## config.mk

```make
export PLATFORM = ihp-sg13g2
export DESIGN_NAME = ram_access_sequencer
export DESIGN_NICKNAME = d
export VERILOG_FILES = /design/src/rtl/ram_access_sequencer.sv
export SDC_FILE = /design/constraint.sdc
export NUM_CORES = 1
export LEC_CHECK = 0
export BUFFER_PORTS_ARGS = -buffer_cell sg13g2_buf_2
export CELL_PAD_IN_SITES_DETAIL_PLACEMENT = 1
export CELL_PAD_IN_SITES_GLOBAL_PLACEMENT = 2
export CORE_ASPECT_RATIO = 0.9
export CORE_UTILIZATION = 36
export CTS_CLUSTER_DIAMETER = 100
export DETAILED_ROUTE_END_ITERATION = 10
export GPL_ROUTABILITY_DRIVEN = 0
export PLACE_DENSITY_LB_ADDON = 0.1
export SYNTH_ARGS = -nofsm -noshare
export SYNTH_HDL_FRONTEND = slang
export SYNTH_SLANG_ARGS = --single-unit
```

## constraint.sdc

```tcl
create_clock -name clk -period 1.9 [get_ports clk]
set_input_delay 0 -clock clk [delete_from_list [all_inputs] [get_ports clk]]
set_output_delay 0 -clock clk [all_outputs]
set_load 0.01 [all_outputs]
```

## src/rtl/ram_access_sequencer.sv

```systemverilog
// ram_access_sequencer: valid/ready command front-end that sequences setup/strobe/hold
// cycles on an asynchronous SRAM port (active-low enable/write) and streams read beats back.
// Optional write-verify read-back is compiled in with `define RAM_SEQ_VERIFY_EN.
module ram_access_sequencer #(
   parameter int ADDR_W = 16,
   parameter int DATA_W = 8,
   parameter int LEN_W  = 8,
   parameter int WAIT   = 0
)(
   input  logic              clk,
   input  logic              rst,
   input  logic              i_cmd_valid,
   output logic              o_cmd_ready,
   input  logic              i_cmd_write,
   input  logic [ADDR_W-1:0] i_cmd_addr,
   input  logic [LEN_W-1:0]  i_cmd_len,
   input  logic              i_wr_valid,
   output logic              o_wr_ready,
   input  logic [DATA_W-1:0] i_wr_data,
   output logic              o_rd_valid,
   input  logic              i_rd_ready,
   output logic [DATA_W-1:0] o_rd_data,
   output logic              o_busy,
   output logic              o_verify_err,
   output logic [ADDR_W-1:0] o_ram_addr,
   output logic              o_ram_enable_x,
   output logic              o_ram_write_x,
   output logic [DATA_W-1:0] o_ram_data,
   input  logic [DATA_W-1:0] i_ram_data
);
   localparam int WCNT_W = (WAIT > 0) ? $clog2(WAIT + 1) : 1;

   typedef enum logic [2:0] {
      S_IDLE, S_SETUP, S_STROBE, S_HOLD, S_RESP, S_VSTROBE, S_VHOLD
   } state_t;

   state_t              r_state, w_nstate;
   logic [ADDR_W-1:0]   r_addr, w_addr;
   logic [LEN_W-1:0]    r_cnt, w_cnt;
   logic                r_write, w_write;
   logic [WCNT_W-1:0]   r_wcnt, w_wcnt;
   logic [DATA_W-1:0]   r_wdata, w_wdata;
   logic [DATA_W-1:0]   r_rd_data, w_rd_data;
   logic                r_rd_valid, w_rd_valid;
   logic                r_wr_ready, r_cmd_ready, r_busy, r_en_x, r_we_x;
   logic                w_adv, w_strobe_done;
`ifdef RAM_SEQ_VERIFY_EN
   logic                r_verr, w_verr;
   logic [DATA_W-1:0]   r_vdata, w_vdata;
`endif

   assign w_strobe_done = (r_wcnt == WCNT_W'(WAIT));

   // Next-state and next-register values; outputs are registered from the next state
   always_comb begin
      w_nstate   = r_state;
      w_addr     = r_addr;
      w_cnt      = r_cnt;
      w_write    = r_write;
      w_wcnt     = r_wcnt;
      w_wdata    = r_wdata;
      w_rd_data  = r_rd_data;
      w_rd_valid = r_rd_valid;
      w_adv      = 1'b0;
`ifdef RAM_SEQ_VERIFY_EN
      w_verr     = r_verr;
      w_vdata    = r_vdata;
`endif
      case (r_state)
         S_IDLE: if (i_cmd_valid && r_cmd_ready) begin
            w_addr   = i_cmd_addr;
            w_cnt    = i_cmd_len;
            w_write  = i_cmd_write;
            w_wcnt   = '0;
            w_nstate = S_SETUP;
`ifdef RAM_SEQ_VERIFY_EN
            w_verr   = 1'b0;
`endif
         end
         S_SETUP: begin
            if (!r_write) w_nstate = S_STROBE;
            else if (i_wr_valid && r_wr_ready) begin
               w_wdata  = i_wr_data;
               w_nstate = S_STROBE;
            end
         end
         S_STROBE: begin
            if (w_strobe_done) begin
               w_wcnt = '0;
               if (r_write) w_nstate = S_HOLD;
               else begin
                  // async RAM output has settled by the last strobe cycle
                  w_rd_data  = i_ram_data;
                  w_rd_valid = 1'b1;
                  w_nstate   = S_RESP;
               end
            end else w_wcnt = r_wcnt + 1'b1;
         end
`ifdef RAM_SEQ_VERIFY_EN
         S_HOLD: w_nstate = S_VSTROBE;
         S_VSTROBE: begin
            if (w_strobe_done) begin
               w_wcnt   = '0;
               w_vdata  = i_ram_data;
               w_nstate = S_VHOLD;
            end else w_wcnt = r_wcnt + 1'b1;
         end
         S_VHOLD: begin
            if (r_vdata != r_wdata) w_verr = 1'b1;
            w_adv = 1'b1;
         end
`else
         S_HOLD: w_adv = 1'b1;
`endif
         S_RESP: if (i_rd_ready) begin
            w_rd_valid = 1'b0;
            w_adv      = 1'b1;
         end
         default: w_nstate = S_IDLE;
      endcase
      // beat finished: next address (wrapping) or back to idle
      if (w_adv) begin
         if (r_cnt == '0) w_nstate = S_IDLE;
         else begin
            w_addr   = r_addr + 1'b1;
            w_cnt    = r_cnt - 1'b1;
            w_nstate = S_SETUP;
         end
      end
   end

   // State and registered outputs; strobes only go low when entering a strobe state
   always_ff @(posedge clk) begin
      if (rst) begin
         r_state     <= S_IDLE;
         r_addr      <= '0;
         r_cnt       <= '0;
         r_write     <= 1'b0;
         r_wcnt      <= '0;
         r_wdata     <= '0;
         r_rd_data   <= '0;
         r_rd_valid  <= 1'b0;
         r_wr_ready  <= 1'b0;
         r_cmd_ready <= 1'b0;
         r_busy      <= 1'b0;
         r_en_x      <= 1'b1;
         r_we_x      <= 1'b1;
`ifdef RAM_SEQ_VERIFY_EN
         r_verr      <= 1'b0;
         r_vdata     <= '0;
`endif
      end else begin
         r_state     <= w_nstate;
         r_addr      <= w_addr;
         r_cnt       <= w_cnt;
         r_write     <= w_write;
         r_wcnt      <= w_wcnt;
         r_wdata     <= w_wdata;
         r_rd_data   <= w_rd_data;
         r_rd_valid  <= w_rd_valid;
         r_wr_ready  <= (w_nstate == S_SETUP) && w_write;
         r_cmd_ready <= (w_nstate == S_IDLE);
         r_busy      <= (w_nstate != S_IDLE);
         r_en_x      <= !((w_nstate == S_STROBE) || (w_nstate == S_VSTROBE));
         r_we_x      <= !((w_nstate == S_STROBE) && w_write);
`ifdef RAM_SEQ_VERIFY_EN
         r_verr      <= w_verr;
         r_vdata     <= w_vdata;
`endif
      end
   end

   assign o_cmd_ready    = r_cmd_ready;
   assign o_wr_ready     = r_wr_ready;
   assign o_rd_valid     = r_rd_valid;
   assign o_rd_data      = r_rd_data;
   assign o_busy         = r_busy;
   assign o_ram_addr     = r_addr;
   assign o_ram_enable_x = r_en_x;
   assign o_ram_write_x  = r_we_x;
   assign o_ram_data     = r_wdata;
`ifdef RAM_SEQ_VERIFY_EN
   assign o_verify_err   = r_verr;
`else
   assign o_verify_err   = 1'b0;
`endif
endmodule
```

# Word-level counts from Yosys, hierarchy flattened
# Cells that the tools add are included.
[word_totals]
register_bits = 51
inputBits = 46
elab_cells = 74
[op_classes]
n_addsub = 3
n_eq_ne = 11
n_mux = 27
bitwise_logic = 2
reduce_logical = 18
[op_table]
columns = ["cell", "count"]
rows = [
  ["$mux 16", 4],
  ["$mux 8", 4],
  ["$mux 3", 6],
  ["$add 16x1->16 const B", 1],
  ["$pmux 3 s4", 1],
  ["$eq 3x2->1 const B", 3],
  ["$mux 1", 9],
  ["$logic_not 8->1", 1],
  ["$ne 2x2->1 const B", 4],
  ["$sub 8x1->8 const B", 1],
  ["$eq 3x1->1 const B", 2],
  ["$eq 3x3->1 const B", 2],
  ["$logic_not 3->1", 2],
  ["$pmux 1 s2", 3],
  ["$reduce_and 3->1", 2],
  ["$logic_and 1x1->1", 4],
  ["$reduce_and 4->1", 1],
  ["$reduce_bool 2->1", 2],
  ["$reduce_bool 3->1", 1],
  ["$logic_not 1->1", 2],
  ["$not 1->1", 2],
  ["$reduce_and 2->1", 1],
  ["$reduce_or 2->1", 1],
  ["$add 1x1->1 const B", 1],
  ["$logic_or 1x1->1", 1],
]

# Longest topological paths before layout
# Gate-level depths: netlist of run 1.
[logic_depth]
word_depth = 8
mapped_depth = 8
ltp_nobuf = 6

# Least setup slack after synthesis of run 1
# No wires, ideal clock.
[synth_timing]
path_type = "register to register"
from = "register r_state[1]"
to = "register r_addr[14], in the netlist o_ram_addr[14]"
setup_time_ns = 0.129
arrival_ns = 1.084
path_slack_ns = 0.687
stages_incl_launch_ff = 7
synth_period_minus_slack_ns = 1.213
path_cell_list = "dfrbpq_1 > nor2b_1 > a22oi_1 > buf_4 > nor4_1 > xnor2_1 > a21oi_1"
[synth_via]
elab_chain_cells = 4
word_cells_on_any_way = 7
[synth_rtl]
columns = ["item", "line", "rtl"]
rows = [
  ["start, declared", "37", "state_t r_state, w_nstate;"],
  ["start signal, assigned", "153", "r_state <= w_nstate;"],
  ["$logic_not 3->1", "69", "case (r_state)"],
  ["$mux 16", "69", ""],
  ["$mux 16", "123", "if (r_cnt == '0) w_nstate = S_IDLE;"],
  ["$mux 16 *", "122", "if (w_adv) begin"],
  ["end signal, assigned", "154", "r_addr <= w_addr;"],
  ["end, declared", "38", "logic [ADDR_W-1:0] r_addr, w_addr;"],
]
# Mark *: on every way between the ends. The rest lies on a longest branch, timed or not.
# A chain may end at the register's enable or synchronous reset.

# Final worst setup path of run 1
[layout_timing]
from = "register r_state[1]"
to = "register r_cnt[3]"
[layout_via]
elab_chain_cells = 4
word_cells_on_any_way = 7
[layout_rtl]
columns = ["item", "line", "rtl"]
rows = [
  ["$logic_not 3->1", "69", ""],
  ["$mux 8", "69", ""],
  ["$mux 8", "123", ""],
  ["$mux 8 *", "122", ""],
  ["end signal, assigned", "155", "r_cnt <= w_cnt;"],
  ["end, declared", "39", "logic [LEN_W-1:0] r_cnt, w_cnt;"],
]
# Marks and branches as above.

==> results of run 1 <==
==> layer usage <==
metal | vias to the layer above | share of wire [%]
Metal5 | - | 0
Metal3 | 15 | 43
Metal1 | 1440 | -
Metal2 | 1191 | 57
Metal4 | 0 | 0.51
==> power breakdown <==
| group | internal (mW) | switching [mW] |
|---|---|---|
| logic | 0.155 | 0.166 |
| registers | 1.49 | 0.0361 |
| clock network | 0.184 | 0.241 |
| total | 1.82 | 0.444 |
==> worst max-delay path, stage by stage, from the launching register on <==
cell,delay [ps]
sg13g2_dfrbpq_1,250
sg13g2_nor2b_1,240
sg13g2_a22oi_1,290
sg13g2_nor3_1,360
sg13g2_a22oi_1,130
sg13g2_a21oi_1,110
==> worst min path at each step <==
stage / start / end / slack (ps) / depth (start not counted)
after CTS: i_cmd_len[3] / r_cnt[3]$_SDFF_PP0_ / 0.9 / 3
final: i_cmd_len[3] / r_cnt[3]$_SDFF_PP0_ / 20 / 3
after floorplan: i_cmd_addr[15] / o_ram_addr[15]$_SDFF_PP0_ / 110 / 2
after global routing: i_cmd_len[3] / r_cnt[3]$_SDFF_PP0_ / 2 / 3
after global placement: i_cmd_addr[4] / o_ram_addr[4]$_SDFF_PP0_ / 170 / 3
after detailed placement: i_cmd_addr[4] / o_ram_addr[4]$_SDFF_PP0_ / 180 / 3
==> final cells by class <==
type                       instances  area [um2]
clock inverter                     6        32.7
multi-input combinational        227        2180
timing repair buffer             142        1550
inverter                           9        49.0
clock buffer                       9         131
tie                               51         370
fill                             910        6090
sequential                        50        2450
==> synth_stat cells, types with 3 or more instances <==
cell type / n
sg13g2_nor2_1: 15
sg13g2_dfrbpq_1: 50
sg13g2_nand3_1: 8
sg13g2_nand4_1: 4
sg13g2_a22oi_1: 15
sg13g2_inv_1: 9
sg13g2_mux2_1: 5
sg13g2_nor2b_1: 8
sg13g2_a21o_1: 4
sg13g2_o21ai_1: 14
sg13g2_nor3_1: 14
sg13g2_and3_1: 6
sg13g2_nand2b_1: 4
sg13g2_buf_2: 3
sg13g2_buf_1: 13
sg13g2_and4_1: 4
sg13g2_nand2_1: 54
sg13g2_a21oi_1: 43
sg13g2_nor4_1: 5
sg13g2_and2_1: 5
sg13g2_nand3b_1: 5
==> state kept, by name (all words and copies together), names as in the netlist <==
name and cells:
o_busy 1, o_cmd_ready 1, o_ram_addr 16, o_ram_data 8
o_ram_enable_x 1, o_ram_write_x 1, o_rd_data 8, o_rd_valid 1
o_wr_ready 1, r_cnt 8, r_state 3, r_write 1
==> metrics by stage <==
step	power (mW)	setup slack (ps)	util, %	hold slack (ps)	area, um2
final	2.27	392	52.6	20.7	6760
after detailed placement	1.81	390	46.1	175	5930
after global routing	2.38	245	52.6	1.53	6760
after global placement	1.81	451	46.1	171	5930
after CTS	2.30	368	52.6	0.917	6760
after floorplan	1.70	687	-	106	5180
==> logic make-up (layout without fill, tap and decap cells) <==
family,Yosys count,count (layout)
simple gates,141,141
buf+inv,26,166
compound gates,80,80
xor+xnor,1,1
other cells,2,51
flops,50,50
mux,5,5
==> metrics.csv, run 1 <==
metric,value,unit
io_buffer_count,83,
setup-tns-final,0,ps
post_cts_hold_buffer_count,41,
well_tap_count,0,
detail_route.wirelength,11600,um
synth-compound-area-share,16.3,%
timing.critical_path.fanout_max,7,
mapped_cell_area,4830,um2
post_route_cells_drive_above_1_share,20.0,%
synthesis.area_per_instance,15.8,um2
fanout_violations,0,
final_report_setup_violation_count,0,
num_vias,2646,
synth.top_cells.by_area,"sg13g2_dfrbpq_1 (51%), sg13g2_nand2_1 (8.1%), sg13g2_a21oi_1 (8.1%)",
dp_hpwl,8710,um
synthFlopType,sg13g2_dfrbpq_1,
top_level_ports,85,
grt_setup_unrepaired,no,
reg2reg_slack,390,ps
result_of_the_run,completed,
globalRoute.totalOverflow,0,
worst_ir_drop_vdd,8.17,mV
hold_class,in -> reg,
placedCellCount,438,
ctsResizeCount,0,
use_metal4,0,%
detail-route-antenna-nets,0,
final_max_slew_viol_count,0,
clkSlewWorstSetupHoldPaths,50,ps
finalCriticalPeriod,1510,ps
timing.critical_path.required,2000,ps
maximum_clock_frequency,0.663,GHz
critical_path.endpoint,r_cnt[3]$_SDFF_PP0_,
critPathLaunchType,register,
first_global_vias,2916,
worst_r2r_startpoint,r_state[1]$_SDFF_PP0_,
finClkSkew,6.10,ps
synthXorXnorAreaFrac,0.301,%
setup.worst_path.start,r_state[1]$_SDFF_PP0_,
initial_utilization,37.6,%
synth_mux_area_share,1.88,%
reported_max_cap_violation_count,0,
leakage,367,nW
cts_buffers,9,
grt_first_pass_wirelength,18400,um
design.final.nets,536,
htreeDepth,3,
grt_antenna_before_repair,0,
rows,28,
power.density,335,nW/um2
layout.cells.most_common,sg13g2_buf_2,
grt_total_usage,6.95,%
depth_of_the_worst_register_to_register_path,5,
first_pass_iters,4,
post_synth_and_or_nand_nor_area_fraction,26.6,%
maxSlewHeadroom,81.3,%
dr_wl_metal4,59,um
antenna_diode_count,0,
yosys_warnings,1,
most_used_layer_global_route,Metal2,
grt_max_degree,9,
dieHeight,145,um
slew_at_the_pin_closest_to_its_max_slew_limit,469,ps
core_area,12900,um2
drt_iter0_markers,102,
ys_ff_latch,50,
yosysTopAreaCell,sg13g2_dfrbpq_1,
most-common-layout-cells,"sg13g2_buf_2 (83), sg13g2_nand2_1 (54), sg13g2_dfrbpq_1 (50), sg13g2_tiehi (50), sg13g2_a21oi_1 (43)",
min_period_over_period,79.4,%
cell_at_the_root_of_the_clock_tree,sg13g2_buf_4,
worst_skew_pair.late_latency,230,ps
wl_per_cell,23.5,um
globalRoutemetal3Util,10.9,%
synth_seq_area_share,50.7,%
global_route.usage.metal2,17.4,%
post-cts-setup-buffers,0,
total_die_area,22800,um2
synth_largest_type_area_fraction,50.7,%
main_combinational_cell_family_by_area_after_synthesis,simple AND/OR/NAND/NOR gates,
cts_tree,done,
cp.arrival,1610,ps
hold_viol,0,
yosysUniqueCellTypes,34,
worstReg2RegEnd,r_cnt[3]$_SDFF_PP0_,
clock_tree.buffer_depth,2,
postSynthCellCount,305,
tritoncts_num_sinks,50,
route.layer.metal2.wl,6560,um
wl_metal3,4990,um
vias_per_cell,5.36,
setup.worst_path.end_class,register,
area_growth,40.1,%
detail_route.drc_violations,0,
layoutNonFillerInstCount,494,
fp.dieW,157,um
worst-setup-path-type,reg -> reg,
No activity file was read; power rests on OpenSTA's default activity.
==> inputs of run 2 (changes only) <==
Settings changed: CORE_UTILIZATION 36 to 33.
Clock period 1.9 ns to 1.4 ns, I/O delays scaled along.
==> metrics.csv, run 2 (synthesized netlist as in run 1, its figures left out) <==
metric,value,unit,change
result_of_the_run,completed,,
power.density,451,nW/um2,+35%
htreeDepth,3,,unchanged
layout_cell_area_excl_fill,6950,um2,+2.8%
finalCoreUtilization,49.9,%,-2.7 points
total_die_area,24300,um2,+6.9%
fanout_violations,0,,unchanged
maximum_clock_frequency,0.766,GHz,+16%
worst_ir_drop_vdd,7.57,mV,-7.4%
grt_total_usage,7.02,%,+0.065 points
wl_per_cell,24.2,um,+3.0%
min-delay-start,i_cmd_addr[12],,
slew_at_the_pin_closest_to_its_max_slew_limit,286,ps,-183 ps
globalRoute.totalOverflow,0,,unchanged
num_vias,2671,,+0.94%
well_tap_count,0,,unchanged
finalCriticalPeriod,1300,ps,-203 ps
design.final.nets,555,,+3.5%
power.share.sequential,65.5,%,-1.6 points
net-switching-power,0.639,mW,+44%
core_area,13900,um2,+8.5%
top_level_ports,85,,unchanged
clkSlewWorstSetupHoldPaths,50,ps,about the same
reg2reg_slack,100,ps,-300 ps
whs_path_depth,3,,unchanged
fp.dieW,163,um,+3.5%
timing.critical_path.required,1520,ps,-480 ps
final_report_setup_violation_count,0,,unchanged
hold_class,in -> reg,,
worstReg2RegEnd,o_ram_addr[15]$_SDFF_PP0_,,
grt_antenna_before_repair,0,,unchanged
finalHoldWorstSlack,29.3,ps,+8.58 ps
leakage,430,nW,+17%
worst_hold_path.endpoint,o_ram_addr[12]$_SDFF_PP0_,,
place_area,6070,um2,+2.3%
dp_hpwl,9580,um,+10%
worst_r2r_startpoint,r_cnt[3]$_SDFF_PP0_,,
cts_buffers,9,,unchanged
maxSlewHeadroom,88.6,%,+7.3 points
largest_register_ffs,16,,unchanged
final.fill_count,978,,+7.5%
comb_power_share,15.3,%,+1.1 points
reported_max_cap_violation_count,0,,unchanged
detail_route.drc_violations,0,,unchanged
grt_max_degree,9,,unchanged
min_period_over_period,93.2,%,+14 points
depth_of_the_worst_register_to_register_path,7,,+2
critPathLaunchType,register,,
final_max_slew_viol_count,0,,unchanged
cts_tree,done,,
post_route_cells_drive_above_1_share,21.1,%,+1.0 points
first_pass_iters,4,,unchanged
cp.arrival,1420,ps,-190 ps
finClkSkew,5.14,ps,-0.961 ps
area_growth,44.0,%,
swShare,20.4,%,+0.80 points
layout.cells.most_common,sg13g2_buf_2,,
setup.worst_path.end_class,register,,
setup-tns-final,0,ps,unchanged
worst_skew_pair.late_latency,240,ps,about the same
first_global_vias,3010,,+3.2%
io_buffer_count,83,,unchanged
grt_first_pass_wirelength,19200,um,+4.2%
internal_power,2.50,mW,+37%
worst-setup-path-type,reg -> reg,,
initial_utilization,34.6,%,-2.9 points
dieHeight,150,um,+3.4%
area_of_combinational_cells_with_multiple_inputs,2180,um2,unchanged
drt_iter0_markers,139,,+36%
seq_area,2450,um2,unchanged
clock_tree.buffer_depth,2,,unchanged
tritoncts_num_sinks,50,,unchanged
timing.critical_path.fanout_max,8,,+1
detail-route-antenna-nets,0,,unchanged
antenna_diode_count,0,,unchanged
vias_per_cell,5.21,,-2.8%
detail_route.wirelength,12400,um,+7.0%
hold_viol,0,,unchanged
p_clk_share,19.1,%,+0.3 points
rows,29,,+3.6%
cell_at_the_root_of_the_clock_tree,sg13g2_buf_4,,
most-common-layout-cells,"sg13g2_buf_2 (87), sg13g2_nand2_1 (54), sg13g2_dfrbpq_1 (50), sg13g2_tiehi (50), sg13g2_a21oi_1 (43)",,
[run 2: final cells by class]
| class | instances | share of cell area [%] |
|---|---|---|
| inverter | 9 | 0.704 |
| sequential | 50 | 35.2 |
| tie | 51 | 5.32 |
| multi-input combinational | 227 | 31.3 |
| timing repair buffer | 161 | 25.1 |
| clock inverter | 6 | 0.470 |
| clock buffer | 9 | 1.88 |
[run 2: what timing repair did]
item / 4_1_cts / 5_1_grt
hold buffers: 40 / 1
resized for setup: 0 / 0
endpoints found under the hold margin: 40 / 1
endpoints found under the setup margin: 0 / 15
setup buffers: 0 / 4
[run 2: per-layer routing]
metal / GRT usage, % / vias to the layer above / wire, um
Metal5: 0 / - / 0
Metal4: 0 / 0 / 20
Metal3: 11.8 / 8 / 5740
Metal2: 16.8 / 1187 / 6670
Metal1: - / 1476 / -
[run 2: worst max-delay path by stage]
| stage | start | end | slack, ps |
|---|---|---|---|
| after floorplan | r_state[1]$_SDFF_PP0_ | o_ram_addr[14]$_SDFF_PP0_ | 190 |
| after global placement | r_state[1]$_SDFF_PP0_ | o_ram_addr[7]$_SDFF_PP0_ | 110 |
| after detailed placement | r_state[1]$_SDFF_PP0_ | r_cnt[2]$_SDFF_PP0_ | 60 |
| after CTS | r_state[1]$_SDFF_PP0_ | o_ram_addr[10]$_SDFF_PP0_ | 50 |
| after global routing | r_state[2]$_SDFF_PP0_ | o_cmd_ready$_SDFF_PP0_ | -6 |
| final | r_cnt[3]$_SDFF_PP0_ | o_ram_addr[15]$_SDFF_PP0_ | 100 |
[run 2: power by group through the flow]
| stage | Clock (mW) | Combinational, mW | Sequential, mW |
|---|---|---|---|
| 2_1_floorplan | 0 | 0.211 | 2.09 |
| 3_3_place_gp | 0 | 0.408 | 2.09 |
| 3_5_place_dp | 0 | 0.412 | 2.09 |
| 4_1_cts | 0.629 | 0.483 | 2.06 |
| 5_1_grt | 0.685 | 0.538 | 2.06 |
| 6_report | 0.601 | 0.482 | 2.06 |
[run 2: through the flow]
stage | total power [mW] | setup WS [ps] | cells
floorplan | 2.30 | 187 | 354
global placement | 2.49 | 110 | 453
detailed placement | 2.50 | 56.8 | 453
CTS | 3.17 | 48.2 | 508
global route | 3.28 | -6.38 | 513
finish | 3.14 | 95.1 | 513
[run 2: worst max-delay path, cell delays in order (launching register included)]
cell and delay [ps]:
sg13g2_dfrbpq_1 230, sg13g2_or3_1 160, sg13g2_nor4_2 50, sg13g2_buf_2 140, sg13g2_buf_1 110, sg13g2_nor4_1 220
sg13g2_mux2_1 210, sg13g2_a21oi_1 70
==> inputs of run 3 (changes only) <==
Settings changed: CORE_ASPECT_RATIO 0.9 to default, PLACE_DENSITY from default to 0.8, PLACE_DENSITY_LB_ADDON 0.1 to default.
==> metrics.csv, run 3 (synthesized netlist as in run 1, its figures left out) <==
metric,value,unit,change
result_of_the_run,completed,,
grt_antenna_before_repair,0,,unchanged
reported_max_cap_violation_count,0,,unchanged
power.density,450,nW/um2,-0.27%
cts_tree,done,,
maxSlewHeadroom,90.7,%,+2.1 points
worst_hold_path.endpoint,o_ram_addr[0]$_SDFF_PP0_,,
final_max_slew_viol_count,0,,unchanged
vias_per_cell,5.25,,+0.82%
setup.worst_path.start,r_cnt[3]$_SDFF_PP0_,,
rows,31,,+6.9%
most-common-layout-cells,"sg13g2_buf_2 (87), sg13g2_nand2_1 (54), sg13g2_dfrbpq_1 (50), sg13g2_tiehi (50), sg13g2_a21oi_1 (43)",,
whs_path_depth,3,,unchanged
detail-route-antenna-nets,0,,unchanged
setup.worst_path.end_class,register,,
clock_tree.buffer_depth,2,,unchanged
worst_skew_pair.late_latency,240,ps,about the same
hold_viol,0,,unchanged
htreeDepth,3,,unchanged
grt_max_degree,9,,unchanged
first_pass_iters,4,,unchanged
grt_first_pass_wirelength,18600,um,-3.1%
setup-tns-final,0,ps,unchanged
antenna_diode_count,0,,unchanged
dr_wl_metal4,81,um,+310%
area_growth,42.8,%,
depth_of_the_worst_register_to_register_path,7,,unchanged
design.final.nets,551,,-0.72%
finClkSkew,9.50,ps,+4.36 ps
num_vias,2672,,+0.037%
worstReg2RegEnd,o_ram_addr[11]$_SDFF_PP0_,,
well_tap_count,0,,unchanged
detail_route.drc_violations,0,,unchanged
cts_buffers,9,,unchanged
min_period_over_period,91.8,%,-1.4 points
detail_route.wirelength,11900,um,-3.9%
reg2reg_slack,120,ps,+20 ps
worst_r2r_startpoint,r_cnt[3]$_SDFF_PP0_,,
largest_register_ffs,16,,unchanged
hold_class,in -> reg,,
drt_iter0_markers,128,,-7.9%
layout.cells.most_common,sg13g2_buf_2,,
slew_at_the_pin_closest_to_its_max_slew_limit,233,ps,-53.3 ps
total_die_area,24300,um2,about the same
timing.critical_path.fanout_max,5,,-3
clkSlewWorstSetupHoldPaths,50,ps,about the same
dieHeight,156,um,+4.1%
worst-setup-path-type,reg -> reg,,
grt_total_usage,6.71,%,-0.31 points
final.fill_count,987,,+0.92%
critPathLaunchType,register,,
final_report_setup_violation_count,0,,unchanged
wl_metal3,5300,um,-7.7%
core_area,14100,um2,+1.2%
timing.critical_path.required,1500,ps,-20 ps
route.layer.metal2.wl,6560,um,-1.6%
post_route_cells_drive_above_1_share,20.6,%,-0.42 points
cell_at_the_root_of_the_clock_tree,sg13g2_buf_4,,
dp_hpwl,9280,um,-3.2%
min-delay-start,i_cmd_addr[0],,
tritoncts_num_sinks,50,,unchanged
maximum_clock_frequency,0.778,GHz,+1.6%
leakage,445,nW,+3.5%
worst_ir_drop_vdd,13.3,mV,+75%
globalRoute.totalOverflow,0,,unchanged
cp.arrival,1390,ps,-30 ps
grt_setup_unrepaired,no,,
io_buffer_count,83,,unchanged
first_global_vias,2893,,-3.9%
fanout_violations,0,,unchanged
finalHoldWorstSlack,24.2,ps,-5.10 ps
top_level_ports,85,,unchanged
fp.dieW,156,um,-4.0%
initial_utilization,34.2,%,-0.43 points
wl_per_cell,23.5,um,-3.1%
finalCriticalPeriod,1280,ps,-19.9 ps
[run 3: cell types whose count changed in the layout (fill, tap and decap cells not counted)]
cell          delta
sg13g2_buf_1     -1
sg13g2_buf_8     -1
sg13g2_buf_4     -2
[run 3: metal layers]
metal	vias up	track usage (%)	part of all wire [%]
Metal5	-	0	0
Metal4	0	0	0.68
Metal3	20	10.7	44
Metal2	1183	16.9	55
Metal1	1469	-	-
[run 3: what timing repair did]
| item | 4_1_cts | 5_1_grt |
|---|---|---|
| setup buffers | 0 | 4 |
| setup endpoints to repair | 0 | 16 |
| hold buffers | 41 | 0 |
| hold endpoints to repair | 42 | 0 |
| gates resized for setup | 0 | 1 |
[run 3: worst max-delay path, cell delays in order, from the launching register on]
cell and delay, ps:
sg13g2_dfrbpq_1 210, sg13g2_or3_1 230, sg13g2_nor4_2 190, sg13g2_buf_1 160
sg13g2_nor3_2 60, sg13g2_buf_2 100, sg13g2_a21o_1 120, sg13g2_a21oi_1 80
[run 3: worst max-delay path by stage]
stage | to | slack, ps | cells past startpoint
floorplan | o_ram_addr[14]$_SDFF_PP0_ | 190 | 6
global placement | o_ram_addr[10]$_SDFF_PP0_ | 80 | 5
detailed placement | r_cnt[2]$_SDFF_PP0_ | 30 | 6
CTS | r_cnt[2]$_SDFF_PP0_ | 20 | 6
global route | o_ram_addr[6]$_SDFF_PP0_ | 4 | 7
finish | o_ram_addr[11]$_SDFF_PP0_ | 120 | 7
[run 3: area by class of cell]
class | instances | area, um2 | share of cell area [%]
clock inverter | 6 | 32.7 | 0.474
sequential | 50 | 2450 | 35.5
timing repair buffer | 157 | 1680 | 24.4
multi-input combinational | 227 | 2180 | 31.6
clock buffer | 9 | 131 | 1.89
inverter | 9 | 49.0 | 0.711
tie | 51 | 370 | 5.37
[run 3: stage by stage]
stage | area [um2] | setup slack, ps | util, % | power [mW] | instances
floorplan | 5180 | 187 | - | 2.30 | 354
global placement | 6020 | 84.2 | 42.7 | 2.47 | 449
detailed placement | 6020 | 32.4 | 42.7 | 2.48 | 449
CTS | 6850 | 15.1 | 48.6 | 3.13 | 505
global route | 6890 | 3.80 | 48.8 | 3.24 | 509
finish | 6890 | 115 | 48.8 | 3.10 | 509
[run 3: power breakdown]
| group | switching, mW | total, mW | internal [mW] |
|---|---|---|---|
| Sequential | 0.0475 | 2.06 | 2.02 |
| Clock | 0.330 | 0.581 | 0.250 |
| Combinational | 0.234 | 0.460 | 0.226 |
| Total | 0.612 | 3.10 | 2.49 |
